`config.mk`:
```
export PLATFORM = asap7
export DESIGN_NAME = rom_port_arbiter
export DESIGN_NICKNAME = d
export VERILOG_FILES = /design/src/rtl/rom_port_arbiter.sv
export SDC_FILE = /design/constraint.sdc
export NUM_CORES = 1
export LEC_CHECK = 0
export BUFFER_PORTS_ARGS = -buffer_cell BUFx3_ASAP7_75t_R
export CAP_MARGIN = 30
export CORE_MARGIN = 2
export CORE_UTILIZATION = 36
export CORNER = TC
export CTS_CLUSTER_SIZE = 25
export DETAILED_ROUTE_END_ITERATION = 12
export PLACE_DENSITY = 0.79
export SYNTH_ARGS = -nofsm -noshare
export SYNTH_HDL_FRONTEND = slang
export SYNTH_SLANG_ARGS = --single-unit
```
`constraint.sdc`:
```
# times in ps, capacitances in fF
create_clock -name clk -period 280 [get_ports clk]
set_input_delay 70 -clock clk [delete_from_list [all_inputs] [get_ports clk]]
set_output_delay 70 -clock clk [all_outputs]
set_load 0.5 [all_outputs]
```
`src/rtl/rom_port_arbiter.sv`:
```
// Shares one single-port synchronous ROM between a fetch port (if_*) and a data port (d_*).
// Build option ROM_ARB_RR_EN selects round-robin arbitration instead of d-priority with a starvation guard.
module rom_port_arbiter #(
  parameter int DATA_WIDTH = 32,
  parameter int ADDR_WIDTH = 10,
  parameter int MAX_WAIT   = 4,
  localparam int WAIT_W    = $clog2(MAX_WAIT + 1)
) (
  input  logic                  clk,
  input  logic                  rst_n,
  input  logic                  if_req,
  input  logic [ADDR_WIDTH+1:0] if_addr,
  output logic                  if_gnt,
  output logic                  if_rvalid,
  output logic [DATA_WIDTH-1:0] if_rdata,
  output logic                  if_err,
  input  logic                  d_req,
  input  logic [ADDR_WIDTH+1:0] d_addr,
  output logic                  d_gnt,
  output logic                  d_rvalid,
  output logic [DATA_WIDTH-1:0] d_rdata,
  output logic                  d_err,
  output logic [ADDR_WIDTH-1:0] rom_addr,
  input  logic [DATA_WIDTH-1:0] rom_rdata,
  input  logic                  rom_rdata_valid,
  output logic [1:0]            dbg_state,
  output logic [WAIT_W-1:0]     dbg_wait_cnt
);

  // Handshake: a port's req is held with a stable addr until the cycle its gnt is high;
  // that cycle transfers the request. Each gnt yields exactly one rvalid cycle on that port.

  typedef enum logic [1:0] {
    ST_IDLE = 2'd0,
    ST_RESP = 2'd1,
    ST_HOLD = 2'd2
  } state_e;

  state_e                state_q, state_d;
  logic [ADDR_WIDTH-1:0] rom_addr_q, rom_addr_d;
  logic                  owner_d_q, owner_d_d;  // 1: outstanding read belongs to d port
  logic                  err_q, err_d;
  logic                  can_grant, pick_d, any_gnt, resp_fire;
  logic [ADDR_WIDTH+1:0] win_addr;

`ifdef ROM_ARB_RR_EN
  logic last_d_q, last_d_d;
`else
  logic [WAIT_W-1:0] wait_cnt_q, wait_cnt_d;
`endif

  always_comb begin
    // rst_n gates grants so nothing is accepted while reset is asserted
    can_grant = rst_n && ((state_q == ST_IDLE) || ((state_q == ST_RESP) && rom_rdata_valid));
    resp_fire = (state_q != ST_IDLE) && rom_rdata_valid;
`ifdef ROM_ARB_RR_EN
    pick_d = d_req && (!if_req || !last_d_q);
`else
    pick_d = d_req && !(if_req && (wait_cnt_q == WAIT_W'(MAX_WAIT)));
`endif
    d_gnt    = can_grant && pick_d;
    if_gnt   = can_grant && if_req && !pick_d;
    any_gnt  = d_gnt || if_gnt;
    win_addr = pick_d ? d_addr : if_addr;
    rom_addr = any_gnt ? win_addr[ADDR_WIDTH+1:2] : rom_addr_q;

    rom_addr_d = rom_addr;
    owner_d_d  = owner_d_q;
    err_d      = err_q;
    if (any_gnt) begin
      owner_d_d = pick_d;
      err_d     = |win_addr[1:0];
    end

    state_d = state_q;
    case (state_q)
      ST_IDLE: if (any_gnt) state_d = ST_RESP;
      ST_RESP: begin
        if (rom_rdata_valid) state_d = any_gnt ? ST_RESP : ST_IDLE;
        else                 state_d = ST_HOLD;
      end
      ST_HOLD: if (rom_rdata_valid) state_d = ST_IDLE;
      default: state_d = ST_IDLE;
    endcase

`ifdef ROM_ARB_RR_EN
    last_d_d     = any_gnt ? pick_d : last_d_q;
    dbg_wait_cnt = '0;
`else
    // Counts cycles fetch was left waiting; saturates so it forces exactly one fetch win.
    if (if_req && !if_gnt)
      wait_cnt_d = (wait_cnt_q == WAIT_W'(MAX_WAIT)) ? wait_cnt_q : wait_cnt_q + WAIT_W'(1);
    else
      wait_cnt_d = '0;
    dbg_wait_cnt = wait_cnt_q;
`endif

    if_rvalid = resp_fire && !owner_d_q;
    d_rvalid  = resp_fire && owner_d_q;
    if_err    = if_rvalid && err_q;
    d_err     = d_rvalid && err_q;
    if_rdata  = (if_rvalid && !err_q) ? rom_rdata : '0;
    d_rdata   = (d_rvalid && !err_q) ? rom_rdata : '0;
    dbg_state = state_q;
  end

  always_ff @(posedge clk or negedge rst_n) begin
    if (!rst_n) begin
      state_q    <= ST_IDLE;
      rom_addr_q <= '0;
      owner_d_q  <= 1'b0;
      err_q      <= 1'b0;
`ifdef ROM_ARB_RR_EN
      last_d_q   <= 1'b0;
`else
      wait_cnt_q <= '0;
`endif
    end else begin
      state_q    <= state_d;
      rom_addr_q <= rom_addr_d;
      owner_d_q  <= owner_d_d;
      err_q      <= err_d;
`ifdef ROM_ARB_RR_EN
      last_d_q   <= last_d_d;
`else
      wait_cnt_q <= wait_cnt_d;
`endif
    end
  end

`ifndef SYNTHESIS
  a_if_req_held: assert property (@(posedge clk) disable iff (!rst_n)
    (if_req && !if_gnt) |=> if_req);
  a_d_req_held: assert property (@(posedge clk) disable iff (!rst_n)
    (d_req && !d_gnt) |=> d_req);
  a_one_gnt: assert property (@(posedge clk) disable iff (!rst_n) !(if_gnt && d_gnt));
`endif

endmodule

```
[After elaboration in Yosys (flattened, before gate mapping)]
Cells that the tools add are included.
Cells by class
  add/subtract/negate cells: 1
  $mul: 0
  div/mod/pow operators: 0
  $lt $le $gt $ge: 0
  equal/unequal tests: 6
  shift operators: 0
  mux-type cells: 11
  bitwise logic cells: 0
  reductions and logical operators: 26
Operator list (count)
  2-to-1 mux 32 bit: 2
  logical AND 1 bit: 15
  2-to-1 mux 12 bit: 1
  2-to-1 mux 10 bit: 1
  2-to-1 mux 2 bit: 3
  2-to-1 mux 3 bit: 2
  inequality test 2 bit, second input constant: 3
  case mux 2 bit (3 select lines): 1
  logical NOT 1 bit: 5
  adder 3 x 1 -> 3 bit, second input constant: 1
  == test 3 bit, second input constant: 1
  == test 2 x 1 -> 1 bit, second input constant: 1
  == test 2 bit, second input constant: 1
  logical NOT 2 bit: 1
  logical OR 1 bit: 2
  AND reduction 2 bit: 1
  nonzero test 2 bit: 1
  OR reduction 2 bit: 1
  2-to-1 mux 1 bit: 1
Word-level totals
  bits in registers: 17
  bits in latches: 0
  bits in writable memories: 0
  bits in read-only memories: 0
  logic and storage cells: 49
  memories kept: 0

[Depth between registers and ports, before layout]
Gate-level depths: netlist of run 1.
  word-level depth: 10
  depth in mapped cells: 6

[Least setup slack after synthesis of run 1]
OpenSTA, ideal clock, no wires.
  path type: register to output
  start: register wait_cnt_q[0], in the netlist dbg_wait_cnt[0]
  end: output port rom_addr[0]
  arrival: 208.8 ps
  slack: 1.2 ps
  cell stages (with the launch flop): 6
  path buffers: 1
  cells stage by stage: DFFASRHQNx1 -> NAND2x1 -> OA31x2 -> NAND2x2 -> BUFx3 -> OA221x2
On the way
  longest elaborated chain between the ends: 8
Ends and longest elaborated chain
  start: declaration: line 49  | logic [WAIT_W-1:0] wait_cnt_q, wait_cnt_d;
  start signal: assignment: line 126  | wait_cnt_q <= wait_cnt_d;
  == test 3 bit (*): line 59  | pick_d = d_req && !(if_req && (wait_cnt_q == WAIT_W'(MAX_WAIT)));
  logical AND 1 bit (*): line 59
  logical NOT 1 bit (*): line 59
  logical AND 1 bit (*): line 59
  logical NOT 1 bit: line 62  | if_gnt = can_grant && if_req && !pick_d;
  logical AND 1 bit: line 62
  logical OR 1 bit: line 63  | any_gnt = d_gnt || if_gnt;
  2-to-1 mux 10 bit (*): line 65  | rom_addr = any_gnt ? win_addr[ADDR_WIDTH+1:2] : rom_addr_q;
  end: declaration: line 23  | output logic [ADDR_WIDTH-1:0] rom_addr,
Every way passes the cells marked *; elsewhere a longest branch is shown, timed or not.

[Final worst setup path of run 1]
  start: register wait_cnt_q[0], in the netlist dbg_wait_cnt[0]
  end: output port rom_addr[8]
The elaborated chain is that of the path after synthesis.

==> run summary, run 1 <==
number of global-route vias before repair = 2189
port bufs = 145
Die Y = 11.6 microns
Fin. Hold Viols = 0
top cells by area, synth = DFFASRHQNx1 (31%), AND3x1 (27%), OA221x2 (11%), NAND2x1 (5.5%), OA211x2 (4.0%)
Crit Path Max Fanout = 6
DR DRC count = 0
cell family with most CP delay = flip-flops
uppermost routed layer = M5
CP max stage cell = DFFASRHQNx1
most numerous cell in the Yosys netlist = AND3x1
Avg WL per Cell = 2.26 microns
Routed M4 length = 195 microns
final worst-path setup slack = -58.5 ps
Yosys warnings = 1
routed wl M3 = 345 microns
Synth top area share = 0.312
dominant cell type by area after synthesis = DFFASRHQNx1
effective utilization at floorplan = 0.378
WL M2 = 305 microns
hold slack = 35.6 ps
via count = 2430
filler cell count = 302
clock-pin slew on the worst setup and hold paths = 30 ps
synthesized cell area = 20.7 sq um
Peak VDD IR = 2490 uV
Root Buffer = BUFx2
Max Cap Viol = 0
Layout Cells excl Fill = 398
largest net degree at the start of global routing = 51
failing checks = setup timing
Slew Limit Fails = 0
CTS sink count = 17
Finish-stage setup viols = 80
CP cell instances = AND2x2, AO32x1, NAND2x2, BUFx6f, OA221x2, BUFx3
fin area = 39.2 sq um
fin crit share = 1.21
number of distinct library cells after synthesis = 23
initial DRC count = 81
RSZ-0062 raised after global routing = true
Worst Tran Pin Value = 73.4 ps
Placed Area = 35.8 sq um
Worst EP arrival = 269 ps
status = finished with violations
# rows = 27
TritonCTS clock tree = done
relative slew slack = 0.770
fin util = 0.716
gr usage total = 0.0758
FMAX = 2.95 GHz
register bit count reported by yosys = 17
Tightest Hold Check Type = in2async
Area Overhead vs Synth = 89.7%
layout cell share with drive strength beyond 1 = 0.642
required time of the worst setup path = 210 ps
hold buffer count at cts = 0
asr flop ratio synth = 1.00
IO Pins = 146
post-synthesis instance total = 159
Layout Nets = 406
Detailed Routing Iterations Pass 1 = 2
register area share after synthesis = 0.312
Avg Inst Size Synth = 0.130 sq um
via/cell ratio = 6.11
most instantiated cells after synthesis = AND3x1 (64), DFFASRHQNx1 (17), NAND2x1 (13), OA221x2 (10), BUFx3 (9)
chip width = 11.6 microns
critical path class = reg2out
clk_skew = 3.94 ps
antenna cell count = 0
CP endpoint kind = primary output
cts bufs inserted = 3
CP Launch Type = flip-flop
core area = 54.7 sq um
GP Congestion = 0.543
first-pass GRT wire length = 1.29 mm
CP max stage delay = 71 ps
Lkg Pwr = 44.0 nW
Synth Flop Type = DFFASRHQNx1
worst path bufs/invs = 2
Die Area = 134 sq um
Final min period = 339 ps
global route overflow = 0
H-tree Lvls = 1
power per cell area = 8540 mW/mm^2
placed cells = 373
routed wire length = 899 microns
HPWL Detailed = 719 microns
post-route ant nets = 0
Clk Latency, worst-skew pair = 44 ps
Max clock buf depth = 2
routing by layer:
layer	GRT usage	vias to the layer above
M7	0	-
M6	0	0
M5	0.0258	0
M4	0.0735	45
M3	0.130	252
M2	0.148	1214
M1	-	919
layout make-up:
cell class | instances | area (sq um) | area share
clock buffers | 4 | 0.292 | 0.00744
flip-flops and latches | 17 | 6.44 | 0.164
repair buffers | 182 | 17.3 | 0.440
well taps | 54 | 1.57 | 0.0402
tie cells | 17 | 0.744 | 0.0190
multi-input cells | 112 | 12.3 | 0.313
inverters | 12 | 0.598 | 0.0153
cells in the final DEF, fill, tap and decap left out:
cell type    instances
BUFx3              161
AND3x1              64
BUFx6f              20
DFFASRHQNx1         17
TIEHIx1             17
NAND2x1             12
OA221x2             10
INVx1                7
OA211x2              7
INVx2                5
BUFx2                4
NAND2x2              3
OAI21x1              2
AND2x4               2
XNOR2x2              2
NOR2x1               2
AND2x2               1
AO32x1               1
OA31x2               1
AO21x1               1
OR2x2                1
AO221x2              1
XOR2x2               1
OA21x2               1
BUFx12f              1
through the flow:
stage	power (mW)	TNS (ps)	worst slack, ps
after floorplan	0.195	0	1.25
after global placement	0.271	-494	-27.9
after detailed placement	0.273	-523	-30.5
after CTS	0.327	-3907	-56.1
after global routing	0.348	-4701	-65.5
final	0.335	-4078	-58.5
registers in the layout, indices dropped and copies added (netlist names):
| register | count |
|---|---|
| dbg_wait_cnt | 3 |
| err_q | 1 |
| owner_d_q | 1 |
| dbg_state | 2 |
| rom_addr_q | 10 |
kinds of logic (layout without fill, tap and decap cells):
kind of cell | after synthesis | after routing | share of synthesized area
flops | 17 | 17 | 0.312
simple gates | 84 | 85 | 0.359
xor+xnor | 3 | 3 | 0.0233
compound gates | 23 | 24 | 0.191
buf+inv | 31 | 198 | 0.113
other cells | 1 | 17 | 0.00212
worst paths after layout:
path	depth (start not counted)	slack, ps	startpoint	to
max in group asynchronous	2	226	rst_n	rom_addr_q[4]
setup / recovery	6	-59	dbg_wait_cnt[0]	rom_addr[8]
hold / removal	2	36	rst_n	dbg_wait_cnt[0]
setup reg to reg	6	44	dbg_wait_cnt[0]	rom_addr_q[2]
min in group clk	3	50	rom_rdata_valid	dbg_state[1]
hold reg to reg	2	72	rom_addr_q[7]	rom_addr_q[7]
power breakdown:
part | internal (mW) | leakage (nW) | switching, mW
Sequential | 0.0826 | 3.04 | 0.00890
Clock | 0.0146 | 0.273 | 0.0221
Combinational | 0.117 | 40.7 | 0.0893
Total | 0.214 | 44.0 | 0.120
repair_timing:
item,in CTS,in global routing
gates cloned,9,1
endpoints found under the setup margin,80,80
resized for setup,25,9
setup buffers,7,4
pin swaps,41,16
Power figures use the tool's default switching activity.
==> run 2, diff against run 1 <==
--- a/config.mk
+++ b/config.mk
@@ -5,14 +5,15 @@
 export SDC_FILE = /design/constraint.sdc
 export NUM_CORES = 1
 export LEC_CHECK = 0
+export ABC_AREA = 1
 export BUFFER_PORTS_ARGS = -buffer_cell BUFx3_ASAP7_75t_R
 export CAP_MARGIN = 30
 export CORE_MARGIN = 2
-export CORE_UTILIZATION = 36
+export CORE_UTILIZATION = 37
 export CORNER = TC
 export CTS_CLUSTER_SIZE = 25
 export DETAILED_ROUTE_END_ITERATION = 12
-export PLACE_DENSITY = 0.79
+export PLACE_DENSITY = 0.78
 export SYNTH_ARGS = -nofsm -noshare
 export SYNTH_HDL_FRONTEND = slang
 export SYNTH_SLANG_ARGS = --single-unit
==> run summary, run 2 <==
status = finished with violations
failing checks = setup timing
HPWL Detailed = 735 microns
hold slack = 33.6 ps
Slew Limit Fails = 0
Avg WL per Cell = 2.17 microns
Final min period = 343 ps
Root Buffer = BUFx2
Net Sw Frac = 0.364
internal power = 359 uW
Area Overhead vs Synth = 107%
relative slew slack = 0.830
fin crit share = 1.22
FMAX = 2.92 GHz
H-tree Lvls = 1
cts bufs inserted = 3
commonest non-fill, non-tap cell in the layout = BUFx3
largest net degree at the start of global routing = 18
Lkg Pwr = 61.6 nW
Sw Pwr = 205 uW
dominant cell type by area after synthesis = DFFASRHQNx1
Clk Latency, worst-skew pair = 44 ps
Tightest Hold Check Type = in2async
Avg Inst Size Synth = 0.110 sq um
post-route ant nets = 0
worst slack, placed = -22.8 ps
initial DRC count = 30
Fin. Hold Viols = 0
reg2reg setup slack = 39 ps
DR DRC count = 0
port bufs = 145
critical path class = reg2out
gr usage total = 0.0715
most numerous cell in the Yosys netlist = AND2x2
Comb power frac = 0.717
IO Pins = 146
part of the power in the clock network = 0.064
Max Cap Viol = 0
GP Congestion = 0.529
CTS sink count = 17
chip width = 11.8 microns
global route overflow = 0
final worst-path setup slack = -62.7 ps
Layout Nets = 454
Yosys warnings = 1
Detailed Routing Iterations Pass 1 = 3
first-pass GRT wire length = 1.26 mm
layout cell share with drive strength beyond 1 = 0.671
clock-pin slew on the worst setup and hold paths = 29 ps
Worst EP arrival = 273 ps
clk_skew = 4.32 ps
Seq pwr share = 0.220
worst r2r src = dbg_wait_cnt[2]
via count = 2447
Synth top area share = 0.286
Worst Tran Pin Value = 54.5 ps
CP Launch Type = flip-flop
filler cell count = 291
register area share after synthesis = 0.286
register bit count reported by yosys = 17
effective utilization at floorplan = 0.385
most frequent cells in the layout = BUFx3 (116), BUFx6f (62), AND2x4 (48)
Largest Register = rom_addr_q
most instantiated cells after synthesis = AND2x2 (66), INVx1 (35), OAI21x1 (25), NAND2x1 (23), DFFASRHQNx1 (17)
power per cell area = 12100 mW/mm^2
TritonCTS clock tree = done
top cells by area, synth = DFFASRHQNx1 (29%), AND2x2 (26%), OAI21x1 (13%), NAND2x1 (8.9%), INVx1 (6.8%)
post-synthesis instance total = 204
fin util = 0.796
Max clock buf depth = 2
setup TNS = -4332 ps
synthesized cell area = 22.5 sq um
number of global-route vias before repair = 2238
Peak VDD IR = 3030 uV
core area = 58.4 sq um
number of distinct library cells after synthesis = 20
CP endpoint kind = primary output
antenna cell count = 0
RSZ-0062 raised after global routing = true
via/cell ratio = 5.46
Pwr Total = 564 uW
required time of the worst setup path = 210 ps
Synth Flop Type = DFFASRHQNx1
Die Y = 11.8 microns
reg2reg path depth = 7
routed wire length = 974 microns
asr flop ratio synth = 1.00
capture point of the worst reg-to-reg path = dbg_wait_cnt[1]
max reg flops = 10
# rows = 28
Finish-stage setup viols = 80
Crit Path Max Fanout = 9
Die Area = 139 sq um
[run 2: cell types whose count changed after synthesis, moves of 10 or more]
cell | previous run | this run
OAI21x1 | 1 | 25
AND3x1 | 64 | 1
NAND2x1 | 13 | 23
AND2x2 | 3 | 66
INVx1 | 7 | 35
NOR2x1 | 2 | 13
OA221x2 | 10 | 0
[run 2: stage by stage]
step	cells	cell area, sq um
floorplan	220	23.2
global placement	434	38.8
detailed placement	434	38.8
CTS	443	41.7
global route	448	46.5
finish	448	46.5
[run 2: worst max path at each step]
stage | from | endpoint | slack (ps) | depth (start not counted)
2_1_floorplan | dbg_wait_cnt[2] | rom_addr[2] | 6 | 7
3_3_place_gp | if_req | rom_addr[4] | -20 | 9
3_5_place_dp | if_req | rom_addr[7] | -23 | 9
4_1_cts | dbg_state[0] | d_rdata[6] | -64 | 6
5_1_grt | dbg_state[0] | rom_addr[4] | -76 | 8
6_report | dbg_state[0] | rom_addr[4] | -63 | 8
[run 2: routing by layer]
metal	GRT usage	wire, microns	vias to the layer above
M7	0	0	-
M6	0	0	0
M5	0.0175	29	0
M4	0.0589	180	28
M3	0.110	362	195
M2	0.170	402	1266
M1	-	-	958
[run 2: layout make-up]
cell class              instances  area [sq um]  area share
repair buffers                178          19.2       0.413
clock buffers                   4         0.292     0.00628
flip-flops and latches         17          6.44       0.139
well taps                      56          1.63      0.0351
inverters                      36          1.65      0.0355
tie cells                      17         0.744      0.0160
multi-input cells             140          16.5       0.356
[run 2: critical path, cell delays in order (launching register included)]
cell and delay (ps):
DFFASRHQNx1 70, BUFx3 26, OAI21x1 17, NOR2x1 19
OAI21x1 17, BUFx6f 29, BUFx6f 20, OAI21x1 10
BUFx3 20
[run 2: power by group through the flow]
stage	Sequential, mW	Combinational [mW]	Clock (mW)
global route	0.126	0.425	0.0394
detailed placement	0.128	0.320	0
global placement	0.127	0.318	0
CTS	0.124	0.355	0.0371
finish	0.124	0.404	0.0359
floorplan	0.128	0.165	0
[run 2: what timing repair did]
item / in CTS / in global routing
gates resized for setup: 44 / 81
cloned: 3 / 4
hold buffers: 0 / 0
setup endpoints to repair: 80 / 80
pin swaps: 15 / 34
setup buffers: 3 / 2
[run 2: cells by family after synthesis]
family	Yosys count	share of synthesized area
AOI/OAI and AO/OA	30	0.152
xor gates and xnor gates	1	0.00713
buffers and inverters	46	0.120
DFF	17	0.286
other	1	0.00194
and+or+nand+nor	109	0.432
==> run 3, diff against run 2 <==
--- a/config.mk
+++ b/config.mk
@@ -9,11 +9,11 @@
 export BUFFER_PORTS_ARGS = -buffer_cell BUFx3_ASAP7_75t_R
 export CAP_MARGIN = 30
 export CORE_MARGIN = 2
-export CORE_UTILIZATION = 37
+export CORE_UTILIZATION = 41
 export CORNER = TC
 export CTS_CLUSTER_SIZE = 25
 export DETAILED_ROUTE_END_ITERATION = 12
-export PLACE_DENSITY = 0.78
+export PLACE_DENSITY = 0.82
 export SYNTH_ARGS = -nofsm -noshare
 export SYNTH_HDL_FRONTEND = slang
 export SYNTH_SLANG_ARGS = --single-unit
==> constraint.sdc (replaced) <==
# times in ps, capacitances in fF
create_clock -name clk -period 360 [get_ports clk]
set_input_delay 90 -clock clk [delete_from_list [all_inputs] [get_ports clk]]
set_output_delay 90 -clock clk [all_outputs]
set_load 0.5 [all_outputs]
==> run summary, run 3 (synthesized netlist as in run 2, its figures left out) <==
reg2reg path depth = 7
global route overflow = 0
number of global-route vias before repair = 2098
Root Buffer = BUFx2
Peak VDD IR = 2310 uV
Clk Latency, worst-skew pair = 44 ps
clock-pin slew on the worst setup and hold paths = 30 ps
Largest Register = rom_addr_q
Worst Tran Pin Value = 53.4 ps
relative slew slack = 0.833
gr usage total = 0.0747
IO Pins = 146
failing checks = setup timing
Tightest Hold Check Type = in2async
H-tree Lvls = 1
Fin. Hold Viols = 0
Register Area = 6.44 sq um
multi-input logic area = 13.5 sq um
# rows = 26
clk_skew = 3.81 ps
max reg flops = 10
worst r2r src = dbg_wait_cnt[0]
Seq pwr share = 0.264
Final min period = 362 ps
effective utilization at floorplan = 0.436
required time of the worst setup path = 270 ps
GP Congestion = 0.540
internal power = 235 uW
Pwr Total = 373 uW
status = finished with violations
layout cell share with drive strength beyond 1 = 0.639
initial DRC count = 56
filler cell count = 317
reg2reg setup slack = 128 ps
commonest non-fill, non-tap cell in the layout = BUFx3
Die Area = 130 sq um
via count = 2317
routed wire length = 841 microns
capture point of the worst reg-to-reg path = dbg_state[1]
Max clock buf depth = 2
Max Cap Viol = 0
first-pass GRT wire length = 1.26 mm
CP endpoint kind = primary output
Detailed Routing Iterations Pass 1 = 2
antenna cell count = 0
hold slack = 54.1 ps
CP Launch Type = flip-flop
final worst-path setup slack = -2.47 ps
port bufs = 145
TritonCTS clock tree = done
part of the power in the clock network = 0.076
Avg WL per Cell = 1.95 microns
Die Y = 11.4 microns
core area = 51.6 sq um
post-route ant nets = 0
Slew Limit Fails = 0
via/cell ratio = 5.38
power per cell area = 9550 mW/mm^2
cts bufs inserted = 3
RSZ-0062 raised after global routing = true
Net Sw Frac = 0.371
Lkg Pwr = 43.7 nW
CTS sink count = 17
DR DRC count = 0
hold buffer count at cts = 0
FMAX = 2.76 GHz
Area Overhead vs Synth = 73.9%
most frequent cells in the layout = BUFx3 (155), AND2x2 (64), INVx1 (35)
fin crit share = 1.01
Sw Pwr = 139 uW
critical path class = reg2out
Worst EP arrival = 272 ps
HPWL Detailed = 720 microns
chip width = 11.4 microns
Finish-stage setup viols = 6
Comb power frac = 0.659
largest net degree at the start of global routing = 18
Layout Nets = 441
Crit Path Max Fanout = 8
worst slack, placed = 16.2 ps
## run 3: cell types whose count changed in the layout (fill, tap and decap cells not counted), moves of 3 or more
cell     previous run  this run
AND2x2             18        64
AND2x4             48         2
BUFx3             116       155
BUFx6f             62        10
NAND2x1            19        22
NAND2x2             6         3
NOR2x1             10        13
NOR2x2              3         0
## run 3: how the worst max path moves through the flow
stage                    startpoint     endpoint  slack [ps]
floorplan           rom_rdata_valid  rom_addr[1]          51
global placement             if_req  rom_addr[4]          20
detailed placement           if_req  rom_addr[1]          16
CTS                    dbg_state[1]   d_rdata[4]          -2
global route           dbg_state[1]  rom_addr[5]         -13
finish              dbg_wait_cnt[0]  rom_addr[3]          -2
## run 3: per-stage QoR
| step | instances | setup TNS (ps) | utilization | cell area, sq um |
|---|---|---|---|---|
| floorplan | 220 | 0 | - | 23.2 |
| global placement | 416 | 0 | 0.725 | 37.4 |
| detailed placement | 416 | 0 | 0.725 | 37.4 |
| CTS | 428 | -54.6 | 0.747 | 38.5 |
| global route | 431 | -808 | 0.759 | 39.1 |
| finish | 431 | -9.30 | 0.759 | 39.1 |
## run 3: final cells by class
cell class	instances	share of cell area
Inverter	36	0.0414
Timing Repair Buffer	165	0.384
Sequential cell	17	0.165
Tie cell	17	0.0190
Tap cell	52	0.0388
Multi-Input combinational cell	140	0.345
Clock buffer	4	0.00745
## run 3: what timing repair did
item,in CTS,in global routing
resized for setup,6,8
pin swaps,3,2
setup buffers,6,2
setup endpoints to repair,74,74
gates cloned,2,1
## run 3: per-layer routing
layer / track usage / routed length (microns)
M4: 0.0645 / 155
M6: 0 / 0
M5: 0.0239 / 37
M2: 0.173 / 344
M7: 0 / 0
M3: 0.111 / 303
## run 3: power groups by stage
stage	registers, mW	logic, mW	clock network [mW]
detailed placement	0.101	0.234	0
CTS	0.0988	0.245	0.0288
global placement	0.100	0.232	0
finish	0.0987	0.246	0.0284
global route	0.100	0.261	0.0303
floorplan	0.0992	0.128	0
## run 3: worst max-delay path, cell delays in order (launching register included)
cell and delay (ps):
DFFASRHQNx1 78, NAND2x1 29, OAI21x1 23, BUFx6f 29, NAND2x1 17, OAI21x1 13, OAI21x1 16, BUFx3 20
